--- src/rtl/reg_writeback.sv ---
// Register-file writeback stage: arbitrates the ALU and load channels into a 4-entry pending-write queue.
// Define WB_BYPASS_EN to send an entry straight to the write port when the queue is empty.
module reg_writeback (
  input  logic        clk,
  input  logic        reset,
  input  logic        alu_valid,
  output logic        alu_ready,
  input  logic [4:0]  alu_dest,
  input  logic [31:0] alu_data,
  input  logic        mem_valid,
  output logic        mem_ready,
  input  logic [4:0]  mem_dest,
  input  logic [31:0] mem_data,
  output logic        regWrite,
  output logic [4:0]  regD,
  output logic [31:0] writeData,
  output logic [15:0] busy,
  output logic        fifo_full,
  output logic        fifo_empty
);

  typedef struct packed {
    logic [4:0]  dest;
    logic [31:0] data;
  } entry_t;

  entry_t      fifo_q [4];
  logic [2:0]  count_q, count_d;
  logic [1:0]  rd_ptr_q, rd_ptr_d;
  logic [1:0]  wr_ptr_q, wr_ptr_d;
  logic        regwrite_q, regwrite_d;
  logic [4:0]  regd_q, regd_d;
  logic [31:0] wdata_q, wdata_d;

  logic   push, pop, bypass, enqueue;
  entry_t in_entry, head;

  // Only architectural registers 1..15 are written; R0 and 16..31 are dropped.
  function automatic logic writable(input logic [4:0] dest);
    return (dest[4] == 1'b0) && (dest != 5'd0);
  endfunction

  assign mem_ready  = !reset && (count_q < 3'd4);
  assign alu_ready  = mem_ready && !mem_valid;
  assign fifo_full  = !reset && (count_q == 3'd4);
  assign fifo_empty = reset || (count_q == 3'd0);

  assign push     = (mem_valid && mem_ready) || (alu_valid && alu_ready);
  assign in_entry = mem_valid ? entry_t'{mem_dest, mem_data} : entry_t'{alu_dest, alu_data};
  assign pop      = (count_q != 3'd0);
  assign head     = fifo_q[rd_ptr_q];

`ifdef WB_BYPASS_EN
  assign bypass = push && (count_q == 3'd0);
`else
  assign bypass = 1'b0;
`endif
  assign enqueue = push && !bypass;

  always_comb begin
    count_d    = count_q;
    rd_ptr_d   = rd_ptr_q;
    wr_ptr_d   = wr_ptr_q;
    regwrite_d = 1'b0;
    regd_d     = regd_q;
    wdata_d    = wdata_q;
    if (pop) begin
      regd_d     = head.dest;
      wdata_d    = head.data;
      regwrite_d = writable(head.dest);
      rd_ptr_d   = rd_ptr_q + 2'd1;
    end
    if (bypass) begin
      regd_d     = in_entry.dest;
      wdata_d    = in_entry.data;
      regwrite_d = writable(in_entry.dest);
    end
    if (enqueue) wr_ptr_d = wr_ptr_q + 2'd1;
    count_d = count_q + {2'b00, enqueue} - {2'b00, pop};
  end

  always_ff @(posedge clk) begin
    if (reset) begin
      count_q    <= 3'd0;
      rd_ptr_q   <= 2'd0;
      wr_ptr_q   <= 2'd0;
      regwrite_q <= 1'b0;
      regd_q     <= 5'd0;
      wdata_q    <= 32'd0;
    end else begin
      count_q    <= count_d;
      rd_ptr_q   <= rd_ptr_d;
      wr_ptr_q   <= wr_ptr_d;
      regwrite_q <= regwrite_d;
      regd_q     <= regd_d;
      wdata_q    <= wdata_d;
    end
  end

  // NOTE: queue storage is not reset; count gates every read, so stale contents are never used.
  always_ff @(posedge clk) begin
    if (enqueue) fifo_q[wr_ptr_q] <= in_entry;
  end

  always_comb begin
    busy = '0;
    for (int i = 0; i < 4; i++) begin
      if ((3'(i) < count_q) && writable(fifo_q[rd_ptr_q + 2'(i)].dest))
        busy[fifo_q[rd_ptr_q + 2'(i)].dest[3:0]] = 1'b1;
    end
    if (regwrite_q) busy[regd_q[3:0]] = 1'b1;
    if (reset) busy = '0;
  end

  assign regWrite  = regwrite_q;
  assign regD      = regd_q;
  assign writeData = wdata_q;

endmodule
--- config.mk ---
export PLATFORM = ihp-sg13g2
export DESIGN_NAME = reg_writeback
export DESIGN_NICKNAME = d
export VERILOG_FILES = /design/src/rtl/reg_writeback.sv
export SDC_FILE = /design/constraint.sdc
export NUM_CORES = 1
export LEC_CHECK = 0
export BUFFER_PORTS_ARGS = -buffer_cell sg13g2_buf_2
export CAP_MARGIN = 0
export CORE_MARGIN = 20
export CORE_UTILIZATION = 40
export DETAILED_ROUTE_END_ITERATION = 6
export GPL_ROUTABILITY_DRIVEN = 1
export HOLD_SLACK_MARGIN = 0.02
export PLACE_DENSITY_LB_ADDON = 0.12
export SLEW_MARGIN = 20
export SYNTH_ARGS = -nofsm -noshare
export SYNTH_HDL_FRONTEND = slang
export SYNTH_SLANG_ARGS = --single-unit
export TNS_END_PERCENT = 20
--- constraint.sdc ---
create_clock -name clk -period 1.5 [get_ports clk]
set_input_delay 0.3 -clock clk [delete_from_list [all_inputs] [get_ports clk]]
set_output_delay 0.3 -clock clk [all_outputs]
set_load 0.005 [all_outputs]
==> results.sh, run 1 <==
export IMPL_status="finished with violations"
export IMPL_failed_checks="max-fanout violations, negative setup slack"
export IMPL_fillerInstances=2637
export IMPL_fin_skew_ps=5.24
export IMPL_start_util_pct=40.7
export IMPL_fp_dieW_um=255
export IMPL_ff2ff_setup_slack_ps=80
export IMPL_drt_total_wl_um=36800
export IMPL_die_area_sq_mm=0.0651
export IMPL_synth_distinct_cells=38
export IMPL_fin_nets=1534
export IMPL_cts_buffers=49
export IMPL_p_per_area_mw_per_mm2=707
export IMPL_synth_area_leaders="dfrbpq_1 52%, a21oi_1 10%, mux4_1 9.3%"
export IMPL_endpoint="busy[4]"
export IMPL_grt_pass1_wl_um=57000
export IMPL_cts_tree="built"
export IMPL_core_area_sq_mm=0.0455
export IMPL_report_final_slew_viol_count=0
export IMPL_yosys_register_bits=195
export IMPL_ctsHoldBuffers=0
export IMPL_grt_pass1_vias=8576
export IMPL_viasPerCell=5.60
export IMPL_drv_fanout=1
export IMPL_leakage_nw=1530
export IMPL_ios=136
export IMPL_fin_crit_sh_pct=128
export IMPL_yosysTopAreaCell="dfrbpq_1"
export IMPL_seq_power_share_pct=57.1
export IMPL_rr_endpoint="writeData[3]"
export IMPL_clock_sinks=195
export IMPL_route_layer_metal2_wl_um=19600
export IMPL_drv_cap=0
export IMPL_p_clk_share_pct=29.0
export IMPL_rsz0062_at_grt="true"
export IMPL_setup_viol=15
export IMPL_synth_cells=1019
export IMPL_clkLatencyLatePin_ps=370
export IMPL_crit_path_start_kind="register"
export IMPL_drc=0
export IMPL_grt_max_degree=17
export IMPL_path_clk_slew_ps=30
export IMPL_seq_area_frac_synth_pct=51.6
export IMPL_finalHoldViolations=0
export IMPL_drt_pass1_iter_count=4
export IMPL_critical_path_class="register to output port"
export IMPL_holdCritPathClass="primary input to register"
export IMPL_fmax_mhz=520
export IMPL_r2r_cells=6
export IMPL_dr_wl_metal4_um=677
export IMPL_clock_path_buffers=3
export IMPL_timing_final_ws_setup_ps=-421
export IMPL_gr_total_overflow=0
export IMPL_drive_above_1_share_pct=19.6
export IMPL_p_int_mw=13.1
export IMPL_worst_slew_margin_rel_pct=85.8
export IMPL_cp_end_kind="output port"
export IMPL_arrival_ps=1620
export IMPL_yosysWarnings=1
export IMPL_grtUsageTotal_pct=7.47
export IMPL_htree_levels=5
export IMPL_syn_area_sq_mm=0.0185
export IMPL_power_switching_mw=3.25
export IMPL_synth_top_cell_area_share_pct=51.6
export IMPL_tightest_slew_ps=357
export IMPL_metal3_length_um=16500
export IMPL_io_buffers=135
export IMPL_cp_data_required_time_ps=1200
export IMPL_cp_max_fo=6
export IMPL_comb_power_share_pct=13.9
export IMPL_die_y_um=255
export IMPL_power_mw=16.4
export IMPL_drt_iter0_markers=360
export IMPL_antenna_found_initial=0
export IMPL_min_period_ps=1920
export IMPL_taps=0
export IMPL_final_util_pct=50.9
export IMPL_num_rows=56
export IMPL_finalWeightedCongestion=0.541
export IMPL_wl_per_cell_um=25.3
export IMPL_switching_share_pct=19.8
export IMPL_vias=8162
export IMPL_hpwl_um=29000
export IMPL_antenna_cells=0
export IMPL_synth_area_per_cell_sq_um=18.2
export IMPL_ant_nets=0
export IMPL_vdd_ir_drop_max_uv=12700
export IMPL_root_buffer="buf_8"
export IMPL_areaGrowthSynthToFinish_pct=24.9
export IMPL_critPathLaunch="rd_ptr_q[0]"
worst min-delay path by stage:
stage,startpoint,end,cells after the start
detailed placement,fifo_q[3][27],fifo_q[3][27],2
CTS,mem_data[21],fifo_q[0][21],3
finish,mem_data[8],fifo_q[2][8],3
floorplan,fifo_q[3][0],fifo_q[3][0],2
global route,mem_data[21],fifo_q[0][21],3
global placement,fifo_q[3][27],fifo_q[3][27],2
cell usage in the layout (no fill, tap or decap):
cell      count
nand3b_1      1
and2_1        8
mux2_2        2
a21oi_1     202
inv_2         1
xor2_1        2
mux4_1       45
nand2b_1     16
nand2_2       2
or3_1         2
tiehi       195
mux2_1        6
buf_4        12
nor2b_2       7
buf_2       157
xnor2_1       3
nand2_1     121
o21ai_1      45
nor2_2       13
inv_1         7
a21oi_2       4
dfrbpq_2      8
a22oi_1      16
buf_8        55
or2_1         6
dfrbpq_1    187
a221oi_1     16
nor2_1      138
nor3_2        4
and2_2        3
a21o_1        1
buf_16       17
nor3_1        6
nand3_1       2
nand4_1       1
buf_1        91
nor4_1        2
and4_1        1
and3_1        2
nor2b_1      50
cell type report:
cell class | instances | area, sq um | share of cell area, %
clock buffers | 49 | 1500 | 6.50
tie cells | 195 | 1420 | 6.11
multi-input cells | 727 | 7790 | 33.7
inverters | 5 | 29.0 | 0.125
flip-flops and latches | 195 | 9570 | 41.3
clock inverters | 3 | 16.3 | 0.0705
repair buffers | 283 | 2820 | 12.2
per-stage QoR:
| stage | cells | hold slack (ps) | cell area, sq um | setup slack (ps) | setup TNS, ps |
|---|---|---|---|---|---|
| floorplan | 1213 | 262 | 19900 | 141 | 0 |
| global placement | 1402 | 272 | 21400 | -71.4 | -669 |
| detailed placement | 1402 | 276 | 21400 | -131 | -1350 |
| CTS | 1455 | 204 | 23000 | -418 | -5870 |
| global route | 1457 | 207 | 23100 | -513 | -7290 |
| finish | 1457 | 228 | 23100 | -421 | -5650 |
power groups by stage:
stage,sequential (mW),combinational [mW],clock [mW]
after floorplan,9.15,1.73,0
after global placement,9.39,2.16,0
after detailed placement,9.40,2.21,0
final,9.35,2.28,4.76
after CTS,9.35,2.26,4.84
after global routing,9.46,2.55,5.05
critical path, cell delays in order (launching register included):
cell      delay (ps)
dfrbpq_2         250
buf_2            110
mux2_1           170
or2_1            110
a221oi_1         140
buf_2            120
buf_2             80
a221oi_1          70
a21oi_1          110
buf_2            100
logic make-up after synthesis:
kind of cell / Yosys count / synth area share [%]
compound gates: 284 / 14.6
xor+xnor: 5 / 0.392
buf+inv: 96 / 6.74
flops: 195 / 51.6
mux: 53 / 10.0
other cells: 1 / 0.0392
simple gates: 385 / 16.6
cell usage after synthesis:
library cell  number
nand2_2            1
xor2_1             2
and3_1             2
buf_8             22
and2_1            11
a21o_1             1
a22oi_1           16
a221oi_1          16
and4_1             1
o21ai_1           45
nor2b_2            3
nor3_1             7
or3_1              2
a21oi_2            1
inv_2              1
buf_4              3
mux2_2             1
nor2b_1           54
nor2_1           145
buf_2             35
nand3b_1           1
inv_1              4
nand3_1            2
a21oi_1          205
mux2_1             7
nand2b_1          16
xnor2_1            3
mux4_1            45
tiehi              1
nor4_1             2
buf_1             28
or2_1              6
buf_16             3
nand2_1          122
dfrbpq_1         195
nor3_2             3
nor2_2             6
nand4_1            1
flip-flops by register name (all words and copies together) (netlist names), named ones only:
| name | flops |
|---|---|
| fifo_q | 148 |
| writeData | 32 |
| regD | 5 |
| count_q | 3 |
| rd_ptr_q | 2 |
| wr_ptr_q | 2 |
| regWrite | 1 |
layer usage:
layer / GRT usage (%) / up-vias / share of wire, %
Metal5: 0 / - / 0
Metal4: 0.140 / 0 / 1.8
Metal3: 12.2 / 121 / 45
Metal2: 18.2 / 3614 / 53
Metal1: - / 4427 / -
timing repair:
action / CTS / global route
gates cloned: 0 / 0
endpoints found under the setup margin: 16 / 44
setup buffers: 1 / 2
pin swaps: 8 / 18
gates resized for setup: 23 / 22
Power figures use the tool's default switching activity.
==> run 2: changes to the inputs <==
--- a/config.mk
+++ b/config.mk
@@ -7,6 +7,7 @@
 export LEC_CHECK = 0
 export BUFFER_PORTS_ARGS = -buffer_cell sg13g2_buf_2
 export CAP_MARGIN = 0
+export CORE_ASPECT_RATIO = 1.5
 export CORE_MARGIN = 20
 export CORE_UTILIZATION = 40
 export DETAILED_ROUTE_END_ITERATION = 6
@@ -17,4 +18,3 @@
 export SYNTH_ARGS = -nofsm -noshare
 export SYNTH_HDL_FRONTEND = slang
 export SYNTH_SLANG_ARGS = --single-unit
-export TNS_END_PERCENT = 20
==> constraint.sdc (replaced) <==
create_clock -name clk -period 1.5 [get_ports clk]
set_input_delay 0.3 -clock clk [delete_from_list [all_inputs] [get_ports clk]]
set_output_delay 0.3 -clock clk [all_outputs]
set_load 0.02 [all_outputs]
==> run 2 against run 1 <==
Compared with the run above: the flow still finishes with violations (max-fanout violations, negative setup slack); design area increased by 0.45%; highest routed layer unchanged; maximum frequency increased by 0.97%; total power increased by 1.3%; utilization about the same; non-clock buffer count increased by 30; largest power group unchanged; worst setup slack improved by 19 ps; via count increased by 3.1%; flip-flop and latch count unchanged; worst hold slack got worse by 11 ps; sequential share of layout area decreased by 0.22 points; routed wire length increased by 6.2%; sequential power about the same.
==> results.sh, run 2 (synthesis results as in run 1) <==
export IMPL_rsz0062_at_grt="true"
export IMPL_p_int_mw=13.2
export IMPL_metal3_length_um=15000
export IMPL_cpPeakStageDelay_ps=220
export IMPL_io_buffers=135
export IMPL_grt_pass1_vias=8603
export IMPL_finalInstanceArea_sq_mm=0.0233
export IMPL_htree_levels=5
export IMPL_cp_data_required_time_ps=1200
export IMPL_drv_fanout=1
export IMPL_cts_buffers=49
export IMPL_fin_crit_sh_pct=127
export IMPL_antenna_found_initial=0
export IMPL_largest_reg_flops=148
export IMPL_ios=136
export IMPL_layout_common_cells="202 x a21oi_1, 195 x tiehi, 191 x dfrbpq_1"
export IMPL_hold_path_startpoint="mem_data[5]"
export IMPL_stdcell_count=1487
export IMPL_report_final_slew_viol_count=0
export IMPL_critical_path_class="register to output port"
export IMPL_reg2reg_from="count_q[2]"
export IMPL_tightest_slew_ps=289
export IMPL_layout_commonest_cell="a21oi_1"
export IMPL_areaGrowthSynthToFinish_pct=25.5
export IMPL_dr_wl_metal4_um=1310
export IMPL_drc=0
export IMPL_finalWeightedCongestion=0.540
export IMPL_worst_slew_margin_rel_pct=88.5
export IMPL_vias=8411
export IMPL_hpwl_um=31000
export IMPL_fin_skew_ps=4.31
export IMPL_core_area_sq_mm=0.0457
export IMPL_drt_total_wl_um=39100
export IMPL_hold_path_depth=3
export IMPL_ff2ff_setup_slack_ps=130
export IMPL_clkLatencyLatePin_ps=380
export IMPL_place_inst=1418
export IMPL_die_y_um=304
export IMPL_timing_final_ws_setup_ps=-403
export IMPL_clock_sinks=195
export IMPL_cp_max_fo=5
export IMPL_viasPerCell=5.66
export IMPL_fp_dieW_um=216
export IMPL_power_switching_mw=3.39
export IMPL_grt_pass1_wl_um=59200
export IMPL_status="finished with violations"
export IMPL_path_clk_slew_ps=30
export IMPL_die_area_sq_mm=0.0655
export IMPL_r2r_cells=9
export IMPL_crit_buf_inv=3
export IMPL_start_util_pct=40.5
export IMPL_switching_share_pct=20.5
export IMPL_comb_power_share_pct=15.1
export IMPL_drv_cap=0
export IMPL_post_place_ws_ps=-153
export IMPL_p_clk_share_pct=28.7
export IMPL_cp_cell_sequence="buf_8, mux2_1, buf_1, mux2_2, nor2b_2, a221oi_1, a21oi_1, buf_2"
export IMPL_arrival_ps=1600
export IMPL_wl_per_cell_um=26.3
export IMPL_clock_path_buffers=3
export IMPL_cp_end_kind="output port"
export IMPL_seq_power_share_pct=56.2
export IMPL_gr_total_overflow=0
export IMPL_antenna_cells=0
export IMPL_top_register="fifo_q"
export IMPL_finalHoldViolations=0
export IMPL_rr_endpoint="fifo_q[1][34]"
export IMPL_holdCritPathClass="primary input to register"
export IMPL_leakage_nw=1530
export IMPL_ctsHoldBuffers=0
export IMPL_num_rows=69
export IMPL_crit_path_start_kind="register"
export IMPL_p_per_area_mw_per_mm2=713
export IMPL_cts_tree="built"
export IMPL_drt_iter0_markers=399
export IMPL_drive_above_1_share_pct=20.1
export IMPL_fmax_mhz=526
export IMPL_setup_viol=15
export IMPL_vdd_ir_drop_max_uv=8490
export IMPL_min_to="fifo_q[0][5]"
export IMPL_grtUsageTotal_pct=7.97
export IMPL_taps=0
export IMPL_cp_top_family="multiplexers"
export IMPL_ant_nets=0
export IMPL_grt_max_degree=17
export IMPL_route_layer_metal2_wl_um=22700
export IMPL_root_buffer="buf_8"
export IMPL_drt_pass1_iter_count=5
export IMPL_cp_slowest_cell="dfrbpq_2"
export IMPL_fillerInstances=2649
export IMPL_failed_checks="max-fanout violations, negative setup slack"
export IMPL_min_period_ps=1900
export IMPL_final_util_pct=50.9
export IMPL_place_area_sq_mm=0.0213
export IMPL_fin_nets=1564
[run 2: cell types whose count changed in the layout (fill, tap and decap cells not counted), moves of 4 or more]
cell	change
buf_8	-10
buf_4	-6
dfrbpq_2	-4
buf_2	+20
dfrbpq_1	+4
nor2b_1	-4
nor2b_2	+4
buf_1	+26
[run 2: metal layers]
| layer | vias up | GRT usage (%) | share of wire [%] |
|---|---|---|---|
| Metal1 | 4483 | - | - |
| Metal2 | 3780 | 21.3 | 58 |
| Metal3 | 148 | 11.2 | 38 |
| Metal4 | 0 | 0.375 | 3.3 |
| Metal5 | - | 0 | 0 |
[run 2: worst max path at each step]
stage	from	endpoint	slack, ps	cells past startpoint
2_1_floorplan	rd_ptr_q[0]	busy[8]	60	8
3_3_place_gp	rd_ptr_q[0]	busy[3]	-110	9
3_5_place_dp	rd_ptr_q[0]	busy[3]	-150	9
4_1_cts	rd_ptr_q[0]	busy[1]	-410	9
5_1_grt	rd_ptr_q[0]	busy[15]	-510	8
6_report	rd_ptr_q[0]	busy[3]	-400	8
[run 2: power groups by stage]
stage | combinational, mW | clock [mW] | sequential, mW
2_1_floorplan | 1.73 | 0 | 9.19
3_3_place_gp | 2.31 | 0 | 9.37
3_5_place_dp | 2.35 | 0 | 9.38
4_1_cts | 2.45 | 4.84 | 9.33
5_1_grt | 2.79 | 5.06 | 9.42
6_report | 2.51 | 4.76 | 9.32
[run 2: final cells by class]
type	instances	area, sq um	area share [%]
clock buffer	49	1500	6.47
clock inverter	3	16.3	0.0702
inverter	5	29.0	0.125
multi-input combinational	727	7860	33.8
sequential	195	9560	41.1
tie	195	1420	6.09
timing repair buffer	313	2870	12.3
[run 2: worst min-delay path, delay by kind of cell]
| family | cells | cell delay [ps] |
|---|---|---|
| AO/OA/AOI/OAI | 2 | 180 |
| buffers and inverters | 1 | 50 |
[run 2: timing repair]
action	4_1_cts	5_1_grt
setup buffers	6	11
setup endpoints to repair	20	65
gates resized for setup	43	20
pin swaps	25	25
[run 2: through the flow]
step	TNS [ps]	hold WS, ps	power (mW)
floorplan	0	262	10.9
global placement	-1150	272	11.7
detailed placement	-1490	278	11.7
CTS	-5630	191	16.6
global route	-7250	199	17.3
finish	-5600	217	16.6
